### config.mk
export PLATFORM = ihp-sg13g2
export DESIGN_NAME = sram_bus_master
export DESIGN_NICKNAME = d
export VERILOG_FILES = /design/src/rtl/sram_bus_master.sv
export SDC_FILE = /design/constraint.sdc
export NUM_CORES = 1
export LEC_CHECK = 0
export ABC_AREA = 1
export BUFFER_PORTS_ARGS = -buffer_cell sg13g2_buf_2
export CORE_UTILIZATION = 53
export DETAILED_ROUTE_END_ITERATION = 7
export PLACE_DENSITY = 0.9
export SLEW_MARGIN = 5
export SYNTH_ARGS = -nofsm -noshare
export SYNTH_HDL_FRONTEND = slang
export SYNTH_SLANG_ARGS = --single-unit
### constraint.sdc
create_clock -name clk6x -period 1.8 [get_ports clk6x]
set_clock_uncertainty 0.05 [all_clocks]
set_input_delay 0.18 -clock clk6x [delete_from_list [all_inputs] [get_ports clk6x]]
set_output_delay 0.18 -clock clk6x [all_outputs]
set_load 0.01 [all_outputs]
### src/rtl/sram_bus_master.sv
// sram_bus_master: one-byte SRAM bus initiator with bus arbitration and programmable setup/strobe/hold timing.
module sram_bus_master #(
  parameter int SETUP_CYC  = 1,
  parameter int STROBE_CYC = 3,
  parameter int HOLD_CYC   = 1
) (
  input  logic        clk6x,
  input  logic        resetn,
  input  logic        req_i,
  output logic        ready_o,
  input  logic        rwn_i,
  input  logic [20:0] addr_i,
  input  logic [7:0]  wdata_i,
  output logic        ack_o,
  output logic [7:0]  rdata_o,
  output logic        bus_req_o,
  input  logic        bus_gnt_i,
  output logic [20:0] maddr_o,
  output logic [7:0]  mdata_o,
  output logic        mdata_oe_o,
  input  logic [7:0]  mdata_i,
  output logic        m1csn_o,
  output logic        mrdn_o,
  output logic        mwrn_o
);
  typedef enum logic [2:0] {IDLE, ARB, SETUP, STROBE, HOLD, DONE} state_t;
  localparam logic [2:0] SETUP_LD  = 3'(SETUP_CYC - 1);
  localparam logic [2:0] STROBE_LD = 3'(STROBE_CYC - 1);
  localparam logic [2:0] HOLD_LD   = 3'(HOLD_CYC - 1);
  state_t     state, state_n;
  logic [2:0] cnt, cnt_n;
  logic       rwn;
  logic       cycle_n;
  always_ff @(posedge clk6x or negedge resetn)
    if (!resetn) begin
      state <= IDLE;
      cnt   <= '0;
    end else begin
      state <= state_n;
      cnt   <= cnt_n;
    end
  always_comb begin
    state_n = state;
    cnt_n   = cnt - 3'd1;
    case (state)
      IDLE:    if (req_i) state_n = ARB;
      ARB:     if (bus_gnt_i) begin
                 state_n = SETUP;
                 cnt_n   = SETUP_LD;
               end
      SETUP:   if (!bus_gnt_i) state_n = ARB;
               else if (cnt == '0) begin
                 state_n = STROBE;
                 cnt_n   = STROBE_LD;
               end
      STROBE:  if (cnt == '0) begin
                 state_n = HOLD;
                 cnt_n   = HOLD_LD;
               end
      HOLD:    if (cnt == '0) state_n = DONE;
      default: state_n = IDLE;
    endcase
  end
  assign cycle_n = state_n inside {SETUP, STROBE, HOLD};
  // Bus outputs are registered from the next state so strobes and CS never glitch.
  always_ff @(posedge clk6x or negedge resetn)
    if (!resetn) begin
      ready_o    <= 1'b1;
      ack_o      <= 1'b0;
      bus_req_o  <= 1'b0;
      m1csn_o    <= 1'b1;
      mrdn_o     <= 1'b1;
      mwrn_o     <= 1'b1;
      mdata_oe_o <= 1'b0;
      maddr_o    <= '0;
      mdata_o    <= '0;
      rdata_o    <= '0;
      rwn        <= 1'b1;
    end else begin
      if (state == IDLE && req_i) begin
        maddr_o <= addr_i;
        mdata_o <= wdata_i;
        rwn     <= rwn_i;
      end
      if (state == STROBE && cnt == '0 && rwn) rdata_o <= mdata_i;
      ready_o    <= state_n == IDLE;
      ack_o      <= state_n == DONE;
      bus_req_o  <= state_n inside {ARB, SETUP, STROBE, HOLD};
      m1csn_o    <= !cycle_n;
      mrdn_o     <= !(state_n == STROBE && rwn);
      mwrn_o     <= !(state_n == STROBE && !rwn);
      mdata_oe_o <= cycle_n && !rwn;
    end
endmodule

# ---- Word level (Yosys, flattened, before mapping)
# Cells that the tools add are included.
dict set report totals {
  register_bits 51
  input_bits 42
  output_inout_bits 44
  elab_cells 50
}
dict set report op_classes {
  n_addsub 1
  eq_ne 9
  mux 12
  n_reduce_logical 15
}
# op count
set op_table {}
lappend op_table {{$mux 3} 10}
lappend op_table {{$pmux 3 s5} 1}
lappend op_table {{$eq 3x2->1 const B} 4}
lappend op_table {{$eq 3x3->1 const B} 3}
lappend op_table {{$logic_not 3->1} 3}
lappend op_table {{$pmux 3 s3} 1}
lappend op_table {{$eq 3x1->1 const B} 2}
lappend op_table {{$logic_and 1x1->1} 6}
lappend op_table {{$logic_not 1->1} 4}
lappend op_table {{$reduce_bool 4->1} 1}
lappend op_table {{$reduce_bool 3->1} 1}
lappend op_table {{$sub 3x1->3 const B} 1}

# ---- Longest topological paths before layout
# Gate-level depths: netlist of run 1.
dict set report logic_depth {
  word_depth 7
  mapped_depth 9
  depth_no_buf 9
}

# ---- Worst setup path after synthesis of run 1
# No wires, ideal clock.
dict set report synth_timing {
  kind {register to register}
  from {register cnt[1]}
  to {register rdata_o[0]}
  setup_ns 0.118
  t_arrival_ns 0.721
  required_time_ns 1.632
  path_slack_ns 0.911
  stages_incl_launch_ff 8
  n_path_buf 0
  synth_period_minus_slack_ns 0.889
  path_cell_list {dfrbpq_1 nor2_2 nand2b_2 inv_2 nand2_2 inv_2 nand2_2 mux2_1}
}
dict set report synth_between {
  elab_chain_cells 3
}
# element line_no
set synth_lines {}
lappend synth_lines {{start: declaration} 31} ;# logic [2:0] cnt, cnt_n;
lappend synth_lines {{start signal: assignment} 40} ;# cnt <= cnt_n;
lappend synth_lines {{$logic_not 3->1} 85} ;# if (state == STROBE && cnt == '0 && rwn) rdata_o <= mdata_i;
lappend synth_lines {{$logic_and 1x1->1 (2 in a row)} 85}
lappend synth_lines {{end signal: assignment} 85}
lappend synth_lines {{end: declaration} 15} ;# output logic [7:0] rdata_o,
# Every way passes these cells.
# A chain may end at the register's enable or synchronous reset.

# ---- Worst setup path after layout of run 1
dict set report layout_timing {
  from {register state[0]}
  to {register maddr_o[0]}
}
dict set report layout_between {
  elab_chain_cells 2
}
# element line_no
set layout_lines {}
lappend layout_lines {{start: declaration} 30} ;# state_t state, state_n;
lappend layout_lines {{start signal: assignment} 39} ;# state <= state_n;
lappend layout_lines {{$logic_not 3->1} 80} ;# if (state == IDLE && req_i) begin
lappend layout_lines {{$logic_and 1x1->1} 80}
lappend layout_lines {{end signal: assignment} 81} ;# maddr_o <= addr_i;
lappend layout_lines {{end: declaration} 18} ;# output logic [20:0] maddr_o,
# Every way passes these cells.

==> results of run 1 <==
==> area by class of cell <==
| type | instances | share of cell area |
|---|---|---|
| clock buffer | 9 | 0.0280 |
| clock inverter | 5 | 0.00583 |
| inverter | 16 | 0.0206 |
| multi-input combinational | 78 | 0.224 |
| sequential | 51 | 0.535 |
| timing repair buffer | 99 | 0.187 |
==> layer usage <==
| metal | GRT usage | wire (um) | vias up |
|---|---|---|---|
| Metal4 | 0.00102 | 38 | 0 |
| Metal5 | 0 | 0 | - |
| Metal3 | 0.107 | 3040 | 6 |
| Metal1 | - | - | 753 |
| Metal2 | 0.171 | 3580 | 580 |
==> critical path, delay by kind of cell, from the launching register on <==
kind / cells / cell delay (ns)
mux: 1 / 0.18
buf+inv: 1 / 0.25
simple gates: 2 / 0.36
flops: 1 / 0.21
==> flip-flops by register name, summed over array words and instances (netlist names), 3 cells and up <==
name / cells
cnt: 3
maddr_o: 21
mdata_o: 8
rdata_o: 8
state: 3
==> power breakdown <==
group	internal, mW	switching, mW
logic	0.656	0.535
registers	2.28	0.174
clock network	0.192	0.230
total	3.13	0.940
==> stage by stage <==
| step | std cells | worst slack (ns) | hold WS [ns] |
|---|---|---|---|
| final | 258 | 0.627 | 0.0445 |
| after global routing | 258 | 0.507 | 0.0386 |
| after CTS | 258 | 0.603 | 0.0397 |
| after detailed placement | 244 | 0.599 | 0.216 |
| after global placement | 244 | 0.687 | 0.209 |
| after floorplan | 149 | 0.911 | 0.200 |
==> cell families (layout without fill, tap and decap cells) <==
| family | Yosys count | in the layout | synth area share |
|---|---|---|---|
| muxes | 37 | 37 | 0.182 |
| and+or+nand+nor | 33 | 33 | 0.0786 |
| xor gates and xnor gates | 1 | 1 | 0.00393 |
| buffers and inverters | 20 | 129 | 0.0403 |
| AOI/OAI and AO/OA | 7 | 7 | 0.0187 |
| DFF | 51 | 51 | 0.677 |
==> path summary, 6_finish.rpt <==
| path | end | cells past startpoint |
|---|---|---|
| setup / recovery | maddr_o[0]$_DFFE_PN0P_ | 4 |
| hold / removal | rwn$_DFFE_PN1P_ | 2 |
| setup reg to reg | maddr_o[0]$_DFFE_PN0P_ | 4 |
| hold reg to reg | mrdn_o$_DFF_PN1_ | 1 |
| max in group asynchronous | maddr_o[9]$_DFFE_PN0P_ | 3 |
| min in group asynchronous | mdata_o[3]$_DFFE_PN0P_ | 1 |
==> placed cells by master, fill, tap and decap left out, types with 2 or more instances in the layout <==
| cell | Yosys | layout |
|---|---|---|
| sg13g2_buf_2 | 1 | 85 |
| sg13g2_inv_1 | 13 | 18 |
| sg13g2_nand2_1 | 12 | 12 |
| sg13g2_dfrbpq_1 | 51 | 51 |
| sg13g2_nor2_2 | 3 | 3 |
| sg13g2_mux2_1 | 37 | 37 |
| sg13g2_buf_4 | 3 | 9 |
| sg13g2_buf_1 | 0 | 14 |
| sg13g2_a21oi_1 | 4 | 4 |
| sg13g2_nor2_1 | 4 | 4 |
| sg13g2_nand2_2 | 3 | 3 |
| sg13g2_nand3_1 | 6 | 6 |
| sg13g2_inv_2 | 2 | 2 |
| sg13g2_nor3_1 | 3 | 3 |
| sg13g2_o21ai_1 | 2 | 2 |
==> reports/summary.log, run 1 <==
INFO  outcome        status=complete, no violations
INFO  grt            grt_antenna_before_repair=0
INFO  place          gp_congestion=0.567
INFO  worst_setup_path cp-startpoint=state[0]$_DFF_PN0_
INFO  yosys          synth_largest_type_area_fraction=0.677
INFO  clocking       hold_buffer_count_at_cts=0
INFO  clocking       tritoncts_clock_tree=done
INFO  timing         fmax=852MHz
INFO  place          post_dp_cell_area=4510um^2
INFO  detailed_routing drtIter0Drc=55
INFO  yosys          yosysWarningCount=1
INFO  clocking       cts.path.max_buffers=2
INFO  clocking       clk_root_buffer_cell=sg13g2_buf_4
INFO  place          port_buffers=85
INFO  timing         timing.final.max_slew_violations=0
INFO  timing         max-slew-margin-rel=0.881
INFO  yosys          postSynthNetCount=191
INFO  worst_setup_path reg2reg_from=state[0]$_DFF_PN0_
INFO  worst_setup_path crit_arrival=1.23ns
INFO  yosys          register_bit_count_reported_by_yosys=51
INFO  clocking       cts_htree_levels=3
INFO  clocking       clk_pin_slew_worst_paths=0.05ns
INFO  final_layout   postLayoutCoreUtil=0.709
INFO  final_layout   areaGrowthSynthToFinish=26.5%
INFO  detailed_routing remaining_drc_errors=0
INFO  worst_setup_path worstSetupEndpointType=register
INFO  clocking       worstSkewPairLatency=0.23ns
INFO  yosys          cell_types_with_the_largest_area_share_after_synthesis=sg13g2_dfrbpq_1 (68%), sg13g2_mux2_1 (18%), sg13g2_nand2_1 (2.4%), sg13g2_inv_1 (1.9%), sg13g2_nand3_1 (1.5%)
INFO  timing         finalSetupTns=0ns
INFO  timing         tightestPinTransition=0.298ns
INFO  yosys          synth_sequential_area_ratio=0.677
INFO  final_layout   layout.area.seq=2500um^2
INFO  detailed_routing antenna_violating_nets_post_route=0
INFO  grt            grt_max_degree=9
INFO  floorplanning  core.rowCount=21
INFO  floorplanning  ios=86
INFO  detailed_routing num_vias=1339
INFO  worst_setup_path crit_required=1.86ns
INFO  worst_setup_path worst_reg_to_reg_setup_slack=0.63ns
INFO  worst_setup_path slowest_delay=0.27ns
INFO  final_layout   final_cell_area=4670um^2
INFO  worst_setup_path slowest_stage_cell_cp=sg13g2_nand3_1
INFO  timing         fanout_violations=0
INFO  final_layout   final_layout_size_suffix_gt1_frac=0.411
INFO  grt            gr-usage-all-layers=0.0677
INFO  final_layout   fillerInstances=285
INFO  floorplanning  well_tap_count=0
INFO  worst_setup_path timing.critical_path.cells=nor2_2 -> nand3_1 -> buf_1 -> mux2_1
INFO  yosys          synth.top_cells.by_count=sg13g2_dfrbpq_1 (51), sg13g2_mux2_1 (37), sg13g2_inv_1 (13)
INFO  worst_setup_path cp_max_fo=8
INFO  timing         timing.final.hold_violations=0
INFO  clocking       num_cts_buffers=9
INFO  yosys          synthesis.area=3690um^2
INFO  grt            grt_pass1_wl=10.2mm
INFO  yosys          synth_top_flop_cell=sg13g2_dfrbpq_1
INFO  yosys          most_repeated_cell_in_the_gate_level_netlist_after_synthesis=sg13g2_dfrbpq_1
INFO  timing         setup_viol=0
INFO  detailed_routing wire_per_inst=25.8um
INFO  floorplanning  die_height=118um
INFO  yosys          syn-instance-count=149
INFO  detailed_routing finalWirelength=6.65mm
INFO  timing         post-route-period-util=0.652
INFO  power_and_ir_drop finalPower=4.07mW
INFO  yosys          synth_top_cell_by_area=sg13g2_dfrbpq_1
INFO  grt            first_global_vias=1523
INFO  final_layout   multiInputGateArea=1050um^2
INFO  worst_setup_path timing.setup.critical_path_class=reg -> reg
INFO  final_layout   nets=297
INFO  detailed_routing detailedRoute.firstPassIterationCount=4
INFO  place          place_hpwl=5.46mm
INFO  grt            global_route.overflow_total=0
INFO  clocking       cts_post_setup_buffers_inserted=0
INFO  floorplanning  die_area=14000um^2
INFO  floorplanning  die_w=118um
INFO  power_and_ir_drop total_leakage_power=156nW
INFO  clocking       count_of_cells_resized_by_post_cts_repair=0
INFO  timing         rsz0062_at_grt=false
INFO  detailed_routing avgViaCountPerCell=5.19
INFO  floorplanning  core_area=6590um^2
INFO  timing         timing.final.crit_period=1.17ns
INFO  clocking       clock-sinks=51
INFO  worst_setup_path setup.worst_path.start_class=register
INFO  floorplanning  initial_core_util=0.560
INFO  hold_path      worst_hold_path_type=in -> reg
INFO  yosys          synth.avg_cell_area=24.8um^2
INFO  yosys          yosysUniqueCellTypes=19
INFO  final_layout   diodes=0
INFO  hold_path      min_from=rwn_i
INFO  run            drv.max_cap_violation_count=0
INFO  power_and_ir_drop max-vdd-ir-drop=10.7mV
INFO  power_and_ir_drop pwr_density_cell=870nW/um^2
No activity file was read; power rests on OpenSTA's default activity.
==> inputs of run 2 (changes only) <==
Settings changed: ABC_AREA 1 to 0, CORE_UTILIZATION 53 to 49, PLACE_DENSITY 0.9 to 0.84.
Clock period 1.8 ns to 1.1 ns, I/O delays scaled along.
==> run 2 against run 1 <==
Net effect: worst setup slack worse by 0.54 ns; sequential power rose by 64%; combinational power grew 73%; cell area increased by 4.6%; area after synthesis up 2.6%; hold slack worse by 0.024 ns.
==> reports/summary.log, run 2 <==
INFO  outcome        status=complete, no violations
INFO  power_and_ir_drop seq_power_share=0.593
INFO  power_and_ir_drop total_leakage_power=186nW
INFO  yosys          synth_top_flop_cell=sg13g2_dfrbpq_1
INFO  yosys          synth.avg_cell_area=25.6um^2
INFO  yosys          cell_types_with_the_largest_area_share_after_synthesis=sg13g2_dfrbpq_1 (66%), sg13g2_mux2_1 (18%), sg13g2_buf_4 (1.5%), sg13g2_inv_1 (1.4%), sg13g2_o21ai_1 (1.4%)
INFO  worst_setup_path timing.reg2reg.worst_path_depth=4
INFO  detailed_routing remaining_drc_errors=0
INFO  clocking       tritoncts_clock_tree=done
INFO  place          port_buffers=85
INFO  worst_setup_path cp-startpoint=cnt[0]$_DFF_PN0_
INFO  timing         max-slew-margin-rel=0.914
INFO  detailed_routing detailedRoute.firstPassIterationCount=4
INFO  timing         timing.final.crit_period=1.02ns
INFO  worst_setup_path reg2reg_from=cnt[0]$_DFF_PN0_
INFO  floorplanning  core.rowCount=22
INFO  clocking       worstSkewPairLatency=0.23ns
INFO  yosys          register_bit_count_reported_by_yosys=51
INFO  clocking       cts_htree_levels=3
INFO  detailed_routing metal2_length=3.82mm
INFO  timing         post-route-period-util=0.923
INFO  floorplanning  core_area=7260um^2
INFO  grt            grt_pass1_wl=11.2mm
INFO  worst_setup_path worst_reg_to_reg_setup_slack=0.08ns
INFO  floorplanning  ios=86
INFO  detailed_routing finalWirelength=7.29mm
INFO  grt            grt_antenna_before_repair=0
INFO  worst_setup_path crit_arrival=1.08ns
INFO  power_and_ir_drop p_sw=1.59mW
INFO  power_and_ir_drop cellInternalPower=5.20mW
INFO  timing         worst_case_hold_slack=0.0210ns
INFO  timing         rsz0062_at_grt=false
INFO  yosys          yosysWarningCount=1
INFO  power_and_ir_drop share_clk_of_total_power=0.103
INFO  detailed_routing metal4_wirelength=40um
INFO  yosys          synth_comb_area_leader=multiplexers
INFO  floorplanning  die_w=123um
INFO  yosys          synthesis.area=3790um^2
INFO  yosys          synth.top_cells.by_count=sg13g2_dfrbpq_1 (51), sg13g2_mux2_1 (38), sg13g2_inv_1 (10)
INFO  hold_path      worst_hold_path_type=in -> reg
INFO  final_layout   registers.top_by_ff_count=maddr_o
INFO  worst_setup_path setup.worst_path.start_class=register
INFO  final_layout   areaGrowthSynthToFinish=28.9%
INFO  floorplanning  die_area=15100um^2
INFO  yosys          yosys-mux-area-fraction=0.182
INFO  floorplanning  die_height=123um
INFO  yosys          syn-instance-count=148
INFO  yosys          fraction_of_synthesized_cell_area_in_xor_and_xnor_cells=0.00383
INFO  yosys          postSynthNetCount=190
INFO  final_layout   largest_register_ff_count=21
INFO  final_layout   final_layout_size_suffix_gt1_frac=0.404
INFO  final_layout   mostFrequentLayoutCell=sg13g2_buf_2
INFO  final_layout   largestRegisters=maddr_o (21), mdata_o (8), rdata_o (8)
INFO  floorplanning  well_tap_count=0
INFO  yosys          synth_largest_type_area_fraction=0.659
INFO  timing         finalSetupTns=0ns
INFO  yosys          yosysUniqueCellTypes=26
INFO  detailed_routing antenna_violating_nets_post_route=0
INFO  yosys          most_repeated_cell_in_the_gate_level_netlist_after_synthesis=sg13g2_dfrbpq_1
INFO  timing         setup_viol=0
INFO  timing         timing.final.hold_violations=0
INFO  timing         fanout_violations=0
INFO  clocking       cts.path.max_buffers=2
INFO  worst_setup_path worst_setup_path_endpoint=rdata_o[4]$_DFFE_PN0P_
INFO  timing         fmax=985MHz
INFO  power_and_ir_drop max-vdd-ir-drop=7.06mV
INFO  power_and_ir_drop swShare=0.234
INFO  final_layout   most_used_cells_in_the_layout_excluding_fill_and_tap_cells=sg13g2_buf_2 (85), sg13g2_dfrbpq_1 (49), sg13g2_mux2_1 (38)
INFO  worst_setup_path crit_required=1.16ns
INFO  yosys          post_synthesis_compound_gate_area_fraction=0.0412
INFO  detailed_routing avgViaCountPerCell=5.63
INFO  clocking       num_cts_buffers=9
INFO  worst_setup_path cp_max_fo=8
INFO  run            drv.max_cap_violation_count=0
INFO  worst_setup_path rr_endpoint=rdata_o[4]$_DFFE_PN0P_
INFO  final_layout   nets=306
INFO  grt            global_route.overflow_total=0
INFO  yosys          synth_sequential_area_ratio=0.659
INFO  worst_setup_path timing.setup.critical_path_class=reg -> reg
INFO  grt            first_global_vias=1626
INFO  grt            grt_max_degree=9
INFO  detailed_routing num_vias=1504
INFO  clocking       clk_root_buffer_cell=sg13g2_buf_4
INFO  detailed_routing drtIter0Drc=51
INFO  final_layout   diodes=0
INFO  grt            gr-usage-all-layers=0.0673
INFO  timing         timing.final.max_slew_violations=0
INFO  worst_setup_path worstSetupEndpointType=register
INFO  detailed_routing dr_wl_metal3=3.44mm
INFO  place          place_hpwl=5.95mm
INFO  clocking       clock-sinks=51
INFO  timing         tightestPinTransition=0.216ns
INFO  power_and_ir_drop part_of_the_power_in_combinational_logic=0.304
INFO  power_and_ir_drop pwr_density_cell=1390nW/um^2
INFO  floorplanning  initial_core_util=0.521
INFO  power_and_ir_drop finalPower=6.79mW
INFO  detailed_routing wire_per_inst=27.3um
INFO  place          gp_congestion=0.577
INFO  clocking       clk_pin_slew_worst_paths=0.05ns
INFO  yosys          synth_top_cell_by_area=sg13g2_dfrbpq_1
INFO  yosys          post_synth_and_or_nand_nor_area_fraction=0.0690
run 2: cell count changes in the layout (fill, tap and decap cells not counted), moves of 3 or more:
cell                  before  now
sg13g2_o21ai_1             2    6
sg13g2_inv_1              18   15
sg13g2_nand3_1             6    3
sg13g2_nand2_1            12    3
sg13g2_dlygate4sd3_1       0    3
sg13g2_buf_4               9   14
sg13g2_buf_1              14   18
run 2: area by class of cell:
cell class / count / area, um^2
Fill cell: 334 / 2380
Clock buffer: 9 / 131
Inverter: 10 / 54.4
Multi-Input combinational cell: 80 / 1120
Clock inverter: 5 / 27.2
Sequential cell: 51 / 2500
Timing Repair Buffer: 112 / 1050
run 2: power by group through the flow:
stage	Sequential, mW	Clock [mW]	Combinational (mW)
2_1_floorplan	4.14	0	1.06
3_3_place_gp	4.05	0	2.02
3_5_place_dp	4.05	0	2.07
4_1_cts	4.03	0.722	2.07
5_1_grt	4.10	0.786	2.25
6_report	4.02	0.699	2.06
run 2: routing by layer:
layer	global-route usage	vias to the layer above	part of all wire
Metal4	0	0	0.0055
Metal5	0	-	0
Metal3	0.111	14	0.47
Metal1	-	793	-
Metal2	0.165	697	0.52
run 2: metrics by stage:
step                instances  cell area [um^2]   util  setup slack [ns]
global placement          249              4660  0.641            0.0196
CTS                       264              4830  0.665           0.00184
floorplan                 148              3790      -            0.0722
finish                    267              4880  0.672            0.0848
detailed placement        249              4660  0.641           -0.0107
global route              267              4880  0.672            0.0205
run 2: timing repair:
item | in CTS | in global routing
gates resized for setup | 1 | 2
setup buffers | 0 | 1
hold buffers | 1 | 2
setup endpoints to repair | 22 | 32
pin swaps | 1 | 3
cloned | 0 | 0
endpoints found under the hold margin | 1 | 2
run 2: worst max-delay path: stages, from the launching register on:
cell and delay (ns):
sg13g2_dfrbpq_1 0.20, sg13g2_or2_1 0.13, sg13g2_nor4_2 0.11, sg13g2_and2_2 0.22
sg13g2_mux2_1 0.19
run 2: kinds of logic (layout without fill, tap and decap cells):
| logic type | Yosys count | in the layout |
|---|---|---|
| buf+inv | 17 | 136 |
| simple gates | 26 | 26 |
| flops | 51 | 51 |
| xor+xnor | 1 | 1 |
| compound gates | 15 | 15 |
| mux | 38 | 38 |
run 2: worst min-delay path by stage:
| stage | from | endpoint | slack (ns) | cells past startpoint |
|---|---|---|---|---|
| 3_5_place_dp | rwn_i | rwn$_DFFE_PN1P_ | 0.20 | 2 |
| 3_3_place_gp | rwn_i | rwn$_DFFE_PN1P_ | 0.21 | 2 |
| 4_1_cts | addr_i[9] | maddr_o[9]$_DFFE_PN0P_ | 0.01 | 2 |
| 2_1_floorplan | rwn_i | rwn$_DFFE_PN1P_ | 0.14 | 1 |
| 5_1_grt | addr_i[12] | maddr_o[12]$_DFFE_PN0P_ | 0.0005 | 2 |
| 6_report | addr_i[9] | maddr_o[9]$_DFFE_PN0P_ | 0.02 | 2 |
==> inputs of run 3 (changes only) <==
Settings changed: REMOVE_ABC_BUFFERS from default to 1.
==> run 3 against run 2 <==
Net effect: first-iteration DRC count up 140%; worst setup slack got worse by 0.025 ns; combinational power is essentially flat; largest power group unchanged.
==> reports/summary.log, run 3 (same netlist as run 2, synthesis figures left out) <==
INFO  outcome        status=complete, no violations
INFO  timing         tightestPinTransition=0.228ns
INFO  timing         fanout_violations=0
INFO  final_layout   mostFrequentLayoutCell=sg13g2_buf_2
INFO  final_layout   multiInputGateArea=1120um^2
INFO  detailed_routing detailedRoute.firstPassIterationCount=4
INFO  floorplanning  well_tap_count=0
INFO  final_layout   fillerInstances=331
INFO  place          gp_congestion=0.585
INFO  worst_setup_path crit_arrival=1.10ns
INFO  power_and_ir_drop total_leakage_power=186nW
INFO  worst_setup_path worstSetupEndpointType=register
INFO  floorplanning  die_w=123um
INFO  grt            grt_max_degree=9
INFO  worst_setup_path slowest_stage_cell_cp=sg13g2_and2_2
INFO  timing         fmax=962MHz
INFO  floorplanning  core_area=7260um^2
INFO  final_layout   most_used_cells_in_the_layout_excluding_fill_and_tap_cells=sg13g2_buf_2 (89), sg13g2_dfrbpq_1 (50), sg13g2_mux2_1 (38)
INFO  timing         timing.final.ws_setup=0.0600ns
INFO  detailed_routing dr_wl_metal3=3.51mm
INFO  final_layout   largest_register_ff_count=21
INFO  worst_setup_path timing.setup.critical_path_class=reg -> reg
INFO  grt            gr-usage-all-layers=0.0653
INFO  detailed_routing highest-signal-layer=Metal4
INFO  timing         post-route-period-util=0.945
INFO  worst_setup_path slowest_delay=0.22ns
INFO  clocking       cts_htree_levels=3
INFO  final_layout   diodes=0
INFO  place          port_buffers=85
INFO  final_layout   nets=303
INFO  clocking       tritoncts_clock_tree=done
INFO  floorplanning  die_height=123um
INFO  detailed_routing antenna_violating_nets_post_route=0
INFO  floorplanning  die_area=15100um^2
INFO  grt            global_route.overflow_total=0
INFO  detailed_routing finalWirelength=7.14mm
INFO  timing         timing.final.hold_violations=0
INFO  clocking       num_cts_buffers=9
INFO  floorplanning  initial_core_util=0.521
INFO  hold_path      worst_hold_path_type=in -> reg
INFO  detailed_routing avgViaCountPerCell=5.55
INFO  place          post-place-ws=-0.0439ns
INFO  timing         timing.final.crit_period=1.04ns
INFO  timing         max-slew-margin-rel=0.909
INFO  worst_setup_path critical_path.top_delay_family=simple AND/OR/NAND/NOR gates
INFO  final_layout   registers.top_by_ff_count=maddr_o
INFO  grt            first_global_vias=1609
INFO  clocking       clock-sinks=51
INFO  timing         setup_viol=0
INFO  worst_setup_path worstPathBufferInverterCount=0
INFO  detailed_routing drtIter0Drc=122
INFO  power_and_ir_drop max-vdd-ir-drop=7.63mV
INFO  clocking       cts.path.max_buffers=2
INFO  detailed_routing wire_per_inst=27.1um
INFO  final_layout   final_cell_count_no_fill=264
INFO  timing         rsz0062_at_grt=false
INFO  clocking       worstSkewPairLatency=0.23ns
INFO  worst_setup_path setup.worst_path.start_class=register
INFO  timing         timing.final.max_slew_violations=0
INFO  place          place_hpwl=5.76mm
INFO  worst_setup_path cp_max_fo=8
INFO  clocking       clk_root_buffer_cell=sg13g2_buf_4
INFO  detailed_routing metal2_length=3.59mm
INFO  grt            grt_antenna_before_repair=0
INFO  detailed_routing remaining_drc_errors=0
INFO  power_and_ir_drop pwr_density_cell=1390nW/um^2
INFO  final_layout   final_layout_size_suffix_gt1_frac=0.413
INFO  worst_setup_path timing.critical_path.cells=or2_1 -> nor4_2 -> and2_2 -> mux2_1
INFO  worst_setup_path crit_required=1.16ns
INFO  final_layout   layout.area.seq=2500um^2
INFO  grt            grt_pass1_wl=11.0mm
INFO  place          placed_cells=246
INFO  final_layout   largestRegisters=maddr_o (21), mdata_o (8), rdata_o (8)
INFO  floorplanning  core.rowCount=22
INFO  clocking       cts_post_setup_buffers_inserted=0
INFO  clocking       clk_pin_slew_worst_paths=0.05ns
INFO  timing         finalSetupTns=0ns
INFO  final_layout   areaGrowthSynthToFinish=28.6%
INFO  detailed_routing num_vias=1464
INFO  floorplanning  ios=86
INFO  run            drv.max_cap_violation_count=0
INFO  detailed_routing metal4_wirelength=46um
==> run 3: routing by layer <==
| metal | up-vias | global-route usage |
|---|---|---|
| Metal5 | - | 0 |
| Metal4 | 0 | 0 |
| Metal3 | 25 | 0.113 |
| Metal2 | 653 | 0.153 |
| Metal1 | 786 | - |
==> run 3: area by class of cell <==
class / instances / share of cell area
flip-flops and latches: 51 / 0.513
multi-input cells: 80 / 0.231
repair buffers: 109 / 0.213
clock buffers: 9 / 0.0268
inverters: 10 / 0.0112
clock inverters: 5 / 0.00559
==> run 3: power by group <==
part / total (mW) / internal (mW) / switching, mW
clock network: 0.701 / 0.315 / 0.386
registers: 4.00 / 3.71 / 0.289
logic: 2.08 / 1.18 / 0.906
==> run 3: stage by stage <==
stage / power (mW) / area, um^2 / hold slack, ns / utilization
floorplan: 5.15 / 3670 / 0.141 / -
global placement: 6.08 / 4640 / 0.211 / 0.639
detailed placement: 6.12 / 4640 / 0.213 / 0.639
CTS: 6.83 / 4820 / 0.0110 / 0.664
global route: 7.13 / 4870 / 0.00248 / 0.671
finish: 6.79 / 4870 / 0.0178 / 0.671
==> run 3: final timing paths <==
check	startpoint	endpoint	slack [ns]	cells after the start
worst max-delay path	cnt[0]$_DFF_PN0_	rdata_o[5]$_DFFE_PN0P_	0.06	4
worst min-delay path	mdata_i[4]	rdata_o[4]$_DFFE_PN0P_	0.02	2
worst max register to register	cnt[0]$_DFF_PN0_	rdata_o[5]$_DFFE_PN0P_	0.06	4
worst min register to register	rwn$_DFFE_PN1P_	mdata_oe_o$_DFF_PN0_	0.25	1
max in group asynchronous	resetn	maddr_o[9]$_DFFE_PN0P_	0.55	3
min in group asynchronous	resetn	cnt[2]$_DFF_PN0_	0.04	1
==> run 3: repair_timing <==
action	CTS	global route
pin swaps	0	2
setup endpoints to repair	8	6
gates resized for setup	1	1
hold endpoints to repair	1	3
hold buffers	1	3
cloned	0	0
